--- src/rtl/fifo_last_sched_pkg.sv ---
// rtl/fifo_last_sched_pkg.sv - shared widths and FSM state codes for fifo_last_sched
`timescale 1ns/1ps
package fifo_last_sched_pkg;
  localparam int CNT_W  = 16;
  localparam int INFL_W = 4;

  typedef logic [2:0] state_t;
  localparam state_t ST_IDLE      = 3'd0;
  localparam state_t ST_ARB       = 3'd1;
  localparam state_t ST_DRIVE     = 3'd2;
  localparam state_t ST_WAIT_FREE = 3'd3;
  localparam state_t ST_HALT      = 3'd4;
endpackage

--- src/rtl/fifo_last_sched_event.sv ---
// rtl/fifo_last_sched_event.sv - event_sync2p: 2-FF synchronizer plus history flop
// Turns every level change of a two-phase input into a one-cycle event pulse.
`timescale 1ns/1ps
module event_sync2p (
  input  logic clk,
  input  logic rst,
  input  logic i_lvl,
  output logic o_evt
);
  logic r_s1, r_s2, r_hist;

  always_ff @(posedge clk or negedge rst) begin
    if (!rst) begin
      r_s1   <= 1'b0;
      r_s2   <= 1'b0;
      r_hist <= 1'b0;
    end else begin
      r_s1   <= i_lvl;
      r_s2   <= r_s1;
      r_hist <= r_s2;
    end
  end

  assign o_evt = r_s2 ^ r_hist;
endmodule

--- src/rtl/fifo_last_sched.sv ---
// rtl/fifo_last_sched.sv - round-robin scheduler feeding one self-timed FIFO tail stage
// Optional per-requester grant counters: define FIFO_LAST_SCHED_STATS_EN.
`timescale 1ns/1ps
module fifo_last_sched
  import fifo_last_sched_pkg::*;
#(
  parameter int N_REQ        = 4,
  parameter int MAX_INFLIGHT = 2,
  parameter int TIMEOUT      = 255
) (
  input  logic                     clk,
  input  logic                     rst,
  input  logic [N_REQ-1:0]         i_req,
  output logic [N_REQ-1:0]         o_gnt,
  output logic                     o_drive,
  input  logic                     i_free,
  input  logic                     i_fire,
  output logic [INFL_W-1:0]        o_inflight,
  output logic                     o_busy,
  output logic                     o_err_timeout,
  output logic                     o_err_underflow,
  input  logic                     i_clr_err,
  output logic [CNT_W*N_REQ-1:0]   o_grant_cnt
);
  localparam int PTR_W = $clog2(N_REQ);

  // First set request after ptr, wrapping; scanning offsets downwards lets the nearest win.
  function automatic logic [PTR_W-1:0] rr_pick(input logic [N_REQ-1:0] req,
                                               input logic [PTR_W-1:0] ptr);
    logic [PTR_W-1:0] w_sel;
    int               idx;
    w_sel = ptr;
    for (int s = N_REQ; s >= 1; s--) begin
      idx = (int'(ptr) + s) % N_REQ;
      if (req[idx]) w_sel = PTR_W'(idx);
    end
    return w_sel;
  endfunction

  state_t             r_state;
  logic [PTR_W-1:0]   r_ptr, r_winner;
  logic [N_REQ-1:0]   r_gnt;
  logic               r_drive;
  logic [INFL_W-1:0]  r_inflight;
  logic [15:0]        r_tmo;
  logic               r_err_timeout, r_err_underflow;
  logic               w_free_evt, w_fire_evt, w_inc, w_dec;
  logic [16:0]        w_tmo_nxt;

  event_sync2p u_free_sync (.clk(clk), .rst(rst), .i_lvl(i_free), .o_evt(w_free_evt));
  event_sync2p u_fire_sync (.clk(clk), .rst(rst), .i_lvl(i_fire), .o_evt(w_fire_evt));

  assign w_tmo_nxt = {1'b0, r_tmo} + 17'd1;
  assign w_inc     = (r_state == ST_DRIVE);
  assign w_dec     = w_fire_evt && (r_inflight != '0);

  always_ff @(posedge clk or negedge rst) begin
    if (!rst) begin
      r_state         <= ST_IDLE;
      r_ptr           <= PTR_W'(N_REQ - 1);
      r_winner        <= '0;
      r_gnt           <= '0;
      r_drive         <= 1'b0;
      r_inflight      <= '0;
      r_tmo           <= '0;
      r_err_timeout   <= 1'b0;
      r_err_underflow <= 1'b0;
    end else begin
      r_gnt <= '0;
      case (r_state)
        ST_IDLE: begin
          if ((|i_req) && (r_inflight < INFL_W'(MAX_INFLIGHT))) r_state <= ST_ARB;
        end
        ST_ARB: begin
          if (|i_req) begin
            r_winner <= rr_pick(i_req, r_ptr);
            r_state  <= ST_DRIVE;
          end else begin
            r_state <= ST_IDLE;
          end
        end
        ST_DRIVE: begin
          r_drive <= ~r_drive;
          r_gnt   <= N_REQ'(1) << r_winner;
          r_ptr   <= r_winner;
          r_tmo   <= '0;
          r_state <= ST_WAIT_FREE;
        end
        ST_WAIT_FREE: begin
          if (w_free_evt) begin
            r_state <= ST_IDLE;
          end else if (w_tmo_nxt == 17'(TIMEOUT)) begin
            r_err_timeout <= 1'b1;
            r_state       <= ST_HALT;
          end else begin
            r_tmo <= w_tmo_nxt[15:0];
          end
        end
        ST_HALT: begin
          if (i_clr_err) begin
            r_err_timeout <= 1'b0;
            r_state       <= ST_IDLE;
          end
        end
        default: r_state <= ST_IDLE;
      endcase

      if (w_inc && !w_dec)      r_inflight <= r_inflight + 1'b1;
      else if (!w_inc && w_dec) r_inflight <= r_inflight - 1'b1;

      // A fresh underflow outranks a clear arriving in the same cycle.
      if (w_fire_evt && (r_inflight == '0)) r_err_underflow <= 1'b1;
      else if (i_clr_err)                   r_err_underflow <= 1'b0;
    end
  end

`ifdef FIFO_LAST_SCHED_STATS_EN
  logic [N_REQ-1:0][CNT_W-1:0] r_cnt;

  always_ff @(posedge clk or negedge rst) begin
    if (!rst) begin
      r_cnt <= '0;
    end else begin
      for (int k = 0; k < N_REQ; k++) begin
        if ((r_state == ST_DRIVE) && (int'(r_winner) == k) && (r_cnt[k] != '1))
          r_cnt[k] <= r_cnt[k] + 1'b1;
      end
    end
  end

  assign o_grant_cnt = r_cnt;
`else
  assign o_grant_cnt = '0;
`endif

  assign o_gnt           = r_gnt;
  assign o_drive         = r_drive;
  assign o_inflight      = r_inflight;
  assign o_busy          = (r_state != ST_IDLE);
  assign o_err_timeout   = r_err_timeout;
  assign o_err_underflow = r_err_underflow;
endmodule

--- config.mk ---
export PLATFORM = ihp-sg13g2
export DESIGN_NAME = fifo_last_sched
export DESIGN_NICKNAME = d
export VERILOG_FILES = /design/src/rtl/fifo_last_sched_pkg.sv /design/src/rtl/fifo_last_sched_event.sv /design/src/rtl/fifo_last_sched.sv
export SDC_FILE = /design/constraint.sdc
export NUM_CORES = 1
export LEC_CHECK = 0
export ABC_CLOCK_PERIOD_IN_PS = 1900
export BUFFER_PORTS_ARGS = -buffer_cell sg13g2_buf_2
export CAP_MARGIN = 5
export CORE_UTILIZATION = 53
export CTS_BUF_LIST = sg13g2_buf_4 sg13g2_buf_8
export DETAILED_ROUTE_END_ITERATION = 6
export PLACE_DENSITY = 0.83
export SETUP_SLACK_MARGIN = 0.5
export SKIP_CTS_REPAIR_TIMING = 1
export SLEW_MARGIN = 20
export SYNTH_ARGS = -nofsm -noshare
export SYNTH_HDL_FRONTEND = slang
export SYNTH_SLANG_ARGS = --single-unit
--- constraint.sdc ---
create_clock -name clk -period 1.9 [get_ports clk]
set_clock_uncertainty 0.15 [all_clocks]
set_input_delay 0.19 -clock clk [delete_from_list [all_inputs] [get_ports clk]]
set_output_delay 0.19 -clock clk [all_outputs]
set_load 0.02 [all_outputs]
# Yosys cells after proc, flatten, opt, wreduce, memory -nomap -nowiden
# Index checks and enable logic that the tools add are counted.
dict set report totals {
  regBits 40
  out_inout_bits 76
}
dict set report op_classes {
  magnitude_cmp 5
  reduce_logical 24
  n_mux 33
  eq_ne 11
  bitwise 7
  shifts 1
  addsub 7
}
# op count
set op_table {}
lappend op_table {{two-way mux 16 bit} 2}
lappend op_table {{one-hot mux 16 bit (2 select lines)} 1}
lappend op_table {{adder 16 x 1 -> 17 bit, second input constant} 1}
lappend op_table {{equality test 17 x 8 -> 1 bit, second input constant} 1}
lappend op_table {{< comparator 3 x 4 -> 1 bit, second input constant} 4}
lappend op_table {{one-hot mux 3 bit (5 select lines)} 1}
lappend op_table {{two-way mux 1 bit} 12}
lappend op_table {{two-way mux 3 bit} 4}
lappend op_table {{two-way mux 4 bit} 3}
lappend op_table {{two-way mux 2 bit} 5}
lappend op_table {{inequality test 2 bit, second input constant} 5}
lappend op_table {{binary-select mux 1 bit (select 2 bit)} 4}
lappend op_table {{nonzero test 2 bit} 4}
lappend op_table {{OR reduction 2 bit} 4}
lappend op_table {{equality test 3 x 2 -> 1 bit, second input constant} 2}
lappend op_table {{AND reduction 3 bit} 2}
lappend op_table {{logical AND 1 bit} 5}
lappend op_table {{adder 2 x 1 -> 2 bit, second input constant} 2}
lappend op_table {{adder 2 bit, second input constant} 2}
lappend op_table {{adder 4 x 1 -> 4 bit, second input constant} 1}
lappend op_table {{bitwise AND 1 bit, first input constant} 4}
lappend op_table {{zero test 4 bit} 1}
lappend op_table {{< comparator 4 x 2 -> 1 bit, second input constant} 1}
lappend op_table {{AND reduction 4 bit} 1}
lappend op_table {{other kinds (14)} 16}

# Longest topological paths before layout
# Gate-level depths: netlist of the first run.
dict set report logic_depth {
  ltp_word 10
  ltp_mapped 9
  depth_no_buf 6
}

# Cells and area by module
# From an unflattened synthesis of the first run, not the netlist that was laid out.
dict set report unflattened {
  hier_cells 282
  area_unflattened_um2 4069.6
}
# module area_each_um2 instances seq_area_each_um2 cells_each
set modules_own_cells {}
lappend modules_own_cells {fifo_last_sched 3746.7 1 1665.6 274}
lappend modules_own_cells {event_sync2p 161.5 2 147.0 4}

# Worst setup path after synthesis of the first run
# Ideal clock, no wire load.
dict set report synth_timing {
  path_type {reg2reg}
  startpoint {reg r_tmo[2]}
  endpoint {reg r_tmo[11]}
  setup_time_ns 0.129
  path_buffers 2
  t_required_ns 1.621
  t_arrival_ns 1.153
  synth_period_minus_slack_ns 1.433
  slack_ns 0.467
  stages_incl_launch_ff 9
  path_cell_list {dfrbpq_1 -> and4_2 -> and4_2 -> a21oi_1 -> a221oi_1 -> buf_4 -> buf_8 -> o21ai_1 -> o21ai_1}
}
dict set report synth_between {
  elab_chain_len 4
  word_cells_on_any_way 7
  classes_between {1 x add/sub; 2 x eq/ne; 3 x mux; 1 x reduce/logical}
}
# item line
set synth_lines {}
lappend synth_lines {{from (decl)} fifo_last_sched.sv:45} ;# logic [15:0] r_tmo;
lappend synth_lines {{from (signal assigned)} fifo_last_sched.sv:96} ;# r_tmo <= w_tmo_nxt[15:0];
lappend synth_lines {{adder 16 x 1 -> 17 bit *} fifo_last_sched.sv:53} ;# assign w_tmo_nxt = {1'b0, r_tmo} + 17'd1;
lappend synth_lines {{equality test 17 x 8 -> 1 bit / two-way mux 16 bit (equally long branches)} fifo_last_sched.sv:92} ;# end else if (w_tmo_nxt == 17'(TIMEOUT)) begin
lappend synth_lines {{inequality test 2 bit (no source line) / two-way mux 16 bit (equally long branches)} --}
lappend synth_lines {{AND reduction 3 bit (no source line) / one-hot mux 16 bit (2 select lines) (equally long branches)} --}
# Mark *: on every way between the ends. The rest lies on a longest branch, timed or not. The select of a mux whose other input is x is not followed.
# A chain may end at the register's enable or synchronous reset.

# Worst setup path in the final report of the first run
dict set report layout_timing {
  startpoint {reg r_tmo[3]}
  endpoint {reg r_tmo[13]}
}
# The elaborated chain is that of the path after synthesis.

==> results of run 1 <==
worst max-delay path by stage:
stage | to | slack [ps]
final | r_tmo[13] | 330
after global routing | r_tmo[13] | 260
after CTS | r_tmo[7] | 140
after detailed placement | r_tmo[9] | 160
after global placement | r_tmo[8] | 240
after floorplan | r_tmo[5] | 500
registers in the layout, summed over array words and instances, names as in the netlist:
| register | flops |
|---|---|
| u_free_sync.r_s1 | 1 |
| r_ptr | 2 |
| r_winner | 2 |
| u_fire_sync.r_s2 | 1 |
| u_free_sync.r_hist | 1 |
| u_fire_sync.r_hist | 1 |
| o_inflight | 4 |
| o_gnt | 4 |
| r_state | 3 |
| u_free_sync.r_s2 | 1 |
| o_err_timeout | 1 |
| o_err_underflow | 1 |
| r_tmo | 16 |
| u_fire_sync.r_s1 | 1 |
| o_drive | 1 |
routing by layer:
metal | vias to the layer above | wire [um] | global-route usage
Metal5 | - | 0 | 0
Metal1 | 1003 | - | -
Metal4 | 0 | 263 | 0
Metal3 | 51 | 3730 | 0.112
Metal2 | 891 | 3780 | 0.159
power by group through the flow:
stage	registers [mW]	logic (mW)	clock network, mW
2_1_floorplan	1.49	0.460	0
5_1_grt	1.47	0.829	0.431
3_5_place_dp	1.47	0.627	0
4_1_cts	1.46	0.633	0.397
6_report	1.46	0.752	0.387
3_3_place_gp	1.46	0.616	0
Yosys cell counts, types with 7 or more instances:
cell	instances
buf_1	65
dfrbpq_1	40
o21ai_1	29
a21oi_1	18
nor2_1	17
nand2_1	16
nand2b_1	16
nand3_1	11
and2_1	7
nor3_1	7
kinds of logic after synthesis:
group,synth area share
buf+inv,0.139
compound gates,0.127
xor+xnor,0.0247
other cells,0.00176
simple gates,0.232
flops,0.476
layout make-up:
| cell class | instances | area [um^2] |
|---|---|---|
| fillers | 346 | 2470 |
| multi-input cells | 166 | 1600 |
| inverters | 6 | 32.7 |
| clock buffers | 9 | 131 |
| flip-flops and latches | 40 | 1980 |
| repair buffers | 62 | 588 |
| tie cells | 64 | 464 |
| clock inverters | 7 | 38.1 |
through the flow:
stage	cell area [um^2]	setup WS, ps	hold slack, ps	instances	utilization
after floorplan	4580	501	33.6	345	-
after global placement	4330	237	34.4	309	0.593
after detailed placement	4330	164	35.9	309	0.593
after CTS	4500	140	-115	325	0.616
after global routing	4840	257	49.2	354	0.662
final	4840	330	47.3	354	0.662
==> summary.md, run 1 <==
| Metric | Value |
|---|---|
| Sw Pwr | 0.723 mW |
| Hold Path Class | reg -> reg |
| Max-cap violations | 0 |
| Clk root buf | buf_4 |
| Crit-path cells | nand4_1 > or4_1 > a22oi_1 > a221oi_1 > buf_2 > buf_1 > buf_2 > a21o_1 |
| Setup violations, final | 0 |
| GRT Util Overall | 0.0663 |
| Reg2reg end | r_tmo[13] |
| Distinct cells, synth | 30 |
| Clock power share | 0.149 |
| Pwr dens | around 540 mW/mm^2 |
| R2r startpoint | r_tmo[3] |
| Antenna Nets Post-Route | 0 |
| Most common cell after layout, fill and taps aside | tielo |
| Clock slew at reported path FFs | 40 ps |
| Htree depth | 3 |
| Number of diodes | 0 |
| Peak Freq | ~640 MHz |
| CP bufs+invs | 3 |
| Hold Vio Cnt, Final | 0 |
| Slew headroom | 0.903 |
| Unrepaired setup endpoints after global routing | yes |
| Largest stage delay on the critical path | 250 ps |
| Setup TNS | 0 ps |
| Vias per inst | approximately 5.5 |
| Part of the power in registers | 0.562 |
| Clk sinks | 40 |
| Nets | 358 |
| Clock Path Buffers | 2 |
| GRT overflow | 0 |
| Switch share | 0.278 |
| Core outline area | 0.00730 mm^2 |
| Hold EP | u_fire_sync.r_s2 |
| Die Footprint | between 0.015 and 0.02 mm^2 |
| Area added between synthesis and finish | 17.3% |
| First-pass GRT wire length | 11500 um |
| Register bit total from synthesis | 40 |
| Initial DRT Pass Iterations | 4 |
| Startpoint types | register |
| Top Family by Delay on Critical Path | simple AND/OR/NAND/NOR gates |
| Synth top area share | 0.476 |
| Worst hold stages | 0 |
| Fin. max-slew vios | 0 |
| Number of core rows | 22 |
| CTS tree | built |
| Seq/Total Area, Yosys | 0.476 |
| Tot Pwr | 2.60 mW |
| Total number of vias | between 1500 and 2000 |
| DR DRC count | 0 |
| Highest-count cells in the layout ignoring fill and taps | 64 x tielo, 29 x o21ai_1, 29 x buf_1 |
| Layout cell share with drive strength beyond 1 | 0.164 |
| Synth area leader | dfrbpq_1 |
| Worst vdd ir | 4.29 mV |
| Dominant cells by area after synthesis | dfrbpq_1 48%, buf_1 11%, o21ai_1 6.4% |
| Status | finished clean |
| Gpl congestion | approximately 0.58 |
| Clk Latency, worst-skew pair | 230 ps |
| Ys Warns | 1 |
| Crit path top cell by count | buf_2 |
| Hold path startpoint | u_fire_sync.r_s1 |
| Total CTS buffers | 9 |
| Data required, critical path | between 1500 and 2000 ps |
| Wirelength per Cell | 21.9 um |
| R2r setup slk | around 330 ps |
| Static leakage | roughly 180 nW |
| Critical path type | reg -> reg |
| Pins over their fanout limit | 0 |
| Initial Utilization | 0.564 |
| Fin crit share | 0.826 |
| Crit path from | r_tmo[3] |
| Critical path depth in cells | 8 |
| Mapped cell area | slightly above 0.004 mm^2 |
| Initial antenna violation count | 0 |
| Die width | between 100 and 150 um |
| I/O Pins | 85 |
| Worst slew pin tran | between 200 and 250 ps |
| Number of port buffers | 20 |
| Largest net degree at the start of global routing | 9 |
| Max Fanout on Critical Path | 5 |
| Syn Area/Cell | 14.6 um^2 |
| Die height | about 120 um |
| Crit. End Element | register |
| # Taps | 0 |
| Post-DP HPWL | just under 6000 um |
| Pint | around 1.9 mW |
| Dominant synthesized flop cell | dfrbpq_1 |
| Slowest stage cell, crit path | or4_1 |
| Routed WL | approximately 8000 um |
| Post-Synthesis Cells | approximately 280 |
| R2R depth | 8 |
| DR iter-0 viols | slightly below 100 |
| Vias in the first global route | 1844 |
| Fin crit period | roughly 1600 ps |
| Crit path arrival time | 1540 ps |
| Part of the power in combinational logic | 0.289 |
No activity file was read; power rests on OpenSTA's default activity.
==> inputs of run 2 (changes only) <==
--- a/config.mk
+++ b/config.mk
@@ -5,7 +5,7 @@
 export SDC_FILE = /design/constraint.sdc
 export NUM_CORES = 1
 export LEC_CHECK = 0
-export ABC_CLOCK_PERIOD_IN_PS = 1900
+export ABC_CLOCK_PERIOD_IN_PS = 1500
 export BUFFER_PORTS_ARGS = -buffer_cell sg13g2_buf_2
 export CAP_MARGIN = 5
 export CORE_UTILIZATION = 53
==> constraint.sdc (replaced) <==
create_clock -name clk -period 1.5 [get_ports clk]
set_clock_uncertainty 0.15 [all_clocks]
set_input_delay 0.15 -clock clk [delete_from_list [all_inputs] [get_ports clk]]
set_output_delay 0.15 -clock clk [all_outputs]
set_load 0.02 [all_outputs]
==> summary.md, run 2 (synthesized netlist as in run 1, its figures left out) <==
| Metric | Value |
|---|---|
| Initial DRT Pass Iterations | 4 |
| Htree depth | 3 |
| # Taps | 0 |
| Clk Latency, worst-skew pair | 230 ps |
| Peak Freq | roughly 620 MHz |
| Crit path arrival time | between 1500 and 2000 ps |
| Pint | roughly 2.5 mW |
| DR iter-0 viols | 130 |
| GRT overflow | 0 |
| Vias per inst | between 5 and 6 |
| Vias in the first global route | between 1500 and 2000 |
| Total CTS buffers | 9 |
| Max-cap violations | 0 |
| Unrepaired setup endpoints after global routing | yes |
| GRT Util Overall | 0.0688 |
| Part of the power in combinational logic | 0.333 |
| Hold Worst Slack | roughly 19 ps |
| Total number of vias | about 2000 |
| Static leakage | 173 nW |
| Antenna Nets Post-Route | 0 |
| Fin crit share | 1.07 |
| DR DRC count | 0 |
| Hold Path Class | in -> async |
| Pwr dens | approximately 690 mW/mm^2 |
| Highest-count cells in the layout ignoring fill and taps | 64 x tielo, 33 x buf_1, 29 x o21ai_1, 29 x dfrbpq_1, 22 x buf_2 |
| Initial antenna violation count | 0 |
| Die height | around 120 um |
| R2r setup slk | -100 ps |
| Clk sinks | 40 |
| Worst slew pin tran | between 200 and 250 ps |
| Data required, critical path | around 1500 ps |
| Crit path from | r_tmo[9] |
| Number of port buffers | 20 |
| Clock power share | 0.139 |
| Area added between synthesis and finish | 22.8% |
| Routed WL | 8490 um |
| Die Footprint | 0.0152 mm^2 |
| Critical path type | reg -> reg |
| GR Util Metal3 | 0.115 |
| Pins over their fanout limit | 0 |
| Gpl congestion | ~0.56 |
| Slew headroom | 0.902 |
| DP Cell Count | ~320 |
| Fin crit period | 1600 ps |
| Sw Pwr | a little over 1 mW |
| Setup violations, final | 14 |
| Non-filler cells, final | between 300 and 400 |
| Clk root buf | buf_4 |
| Die width | approximately 120 um |
| Switch share | 0.289 |
| Largest Register | r_tmo |
| Post-DP HPWL | between 6000 and 7000 um |
| Startpoint types | register |
| Core outline area | approximately 0.0073 mm^2 |
| R2r startpoint | r_tmo[9] |
| Metal4 Resource Use GR | 0 |
| Layout cell share with drive strength beyond 1 | 0.217 |
| Global routing usage on Metal2 | 0.167 |
| Max reg flops | 16 |
| Largest net degree at the start of global routing | 9 |
| Hold Vio Cnt, Final | 0 |
| Clock Path Buffers | 2 |
| Failing checks | setup timing |
| Clock slew at reported path FFs | roughly 50 ps |
| I/O Pins | 85 |
| Fillers | approximately 330 |
| Status | complete, but fails checks |
| First-pass GRT wire length | 11800 um |
| Top Usage Layer GRT | Metal2 |
| Worst setup margin | -103 ps |
| Part of the power in registers | 0.529 |
| Max Fanout on Critical Path | 7 |
| CTS tree | built |
| Wirelength per Cell | around 24 um |
| Crit. End Element | register |
| Fin. max-slew vios | 0 |
| Nets | around 370 |
| Number of diodes | 0 |
| Number of core rows | 22 |
| Initial Utilization | 0.564 |
| Most common cell after layout, fill and taps aside | tielo |
| Worst vdd ir | 4.23 mV |
| R2R depth | 8 |
run 2: changes by cell type in the layout (fill, tap and decap cells not counted), sizes merged:
cell         previous run  this run
buf                    67        76
dlygate4sd3             4         3
inv                    13        11
run 2: per-layer routing:
| layer | vias up | wire, um |
|---|---|---|
| Metal4 | 0 | 412 |
| Metal5 | - | 0 |
| Metal3 | 78 | 3780 |
| Metal1 | 1019 | - |
| Metal2 | 899 | 4290 |
run 2: power by group through the flow:
stage	logic (mW)	registers (mW)	clock network [mW]
after detailed placement	0.839	1.86	0
after floorplan	0.601	1.89	0
after global placement	0.813	1.85	0
after CTS	0.842	1.85	0.491
final	1.16	1.85	0.485
after global routing	1.26	1.87	0.536
run 2: per-stage QoR:
| stage | area [um^2] | setup TNS [ps] | util | total power [mW] | setup slack, ps |
|---|---|---|---|---|---|
| after floorplan | 4610 | 0 | - | 2.49 | 126 |
| after global placement | 4450 | 0 | 0.609 | 2.66 | 39.2 |
| after detailed placement | 4450 | -296 | 0.609 | 2.70 | -50.5 |
| after CTS | 4610 | -754 | 0.631 | 3.18 | -77.3 |
| after global routing | 5060 | -1930 | 0.693 | 3.66 | -181 |
| final | 5060 | -423 | 0.693 | 3.50 | -103 |
run 2: critical path, cell delays in order, from the launching register on:
cell and delay [ps]:
dfrbpq_2 220, and4_2 220, and4_2 210, a21oi_2 60, a221oi_1 160, buf_2 160, buf_8 100, buf_1 80
a21o_1 100
run 2: final timing paths:
kind | end
max in group asynchronous | r_tmo[6]
max | r_tmo[4]
min reg2reg | u_fire_sync.r_s2
min in group clk | u_fire_sync.r_s2
min | u_fire_sync.r_s1
max reg2reg | r_tmo[4]
run 2: cell type report:
| cell class | instances | area [um^2] | share of cell area |
|---|---|---|---|
| sequential | 40 | 1980 | 0.391 |
| clock inverter | 5 | 27.2 | 0.00538 |
| inverter | 6 | 34.5 | 0.00681 |
| multi-input combinational | 166 | 1680 | 0.332 |
| clock buffer | 9 | 131 | 0.0258 |
| timing repair buffer | 70 | 744 | 0.147 |
| tie | 64 | 464 | 0.0918 |
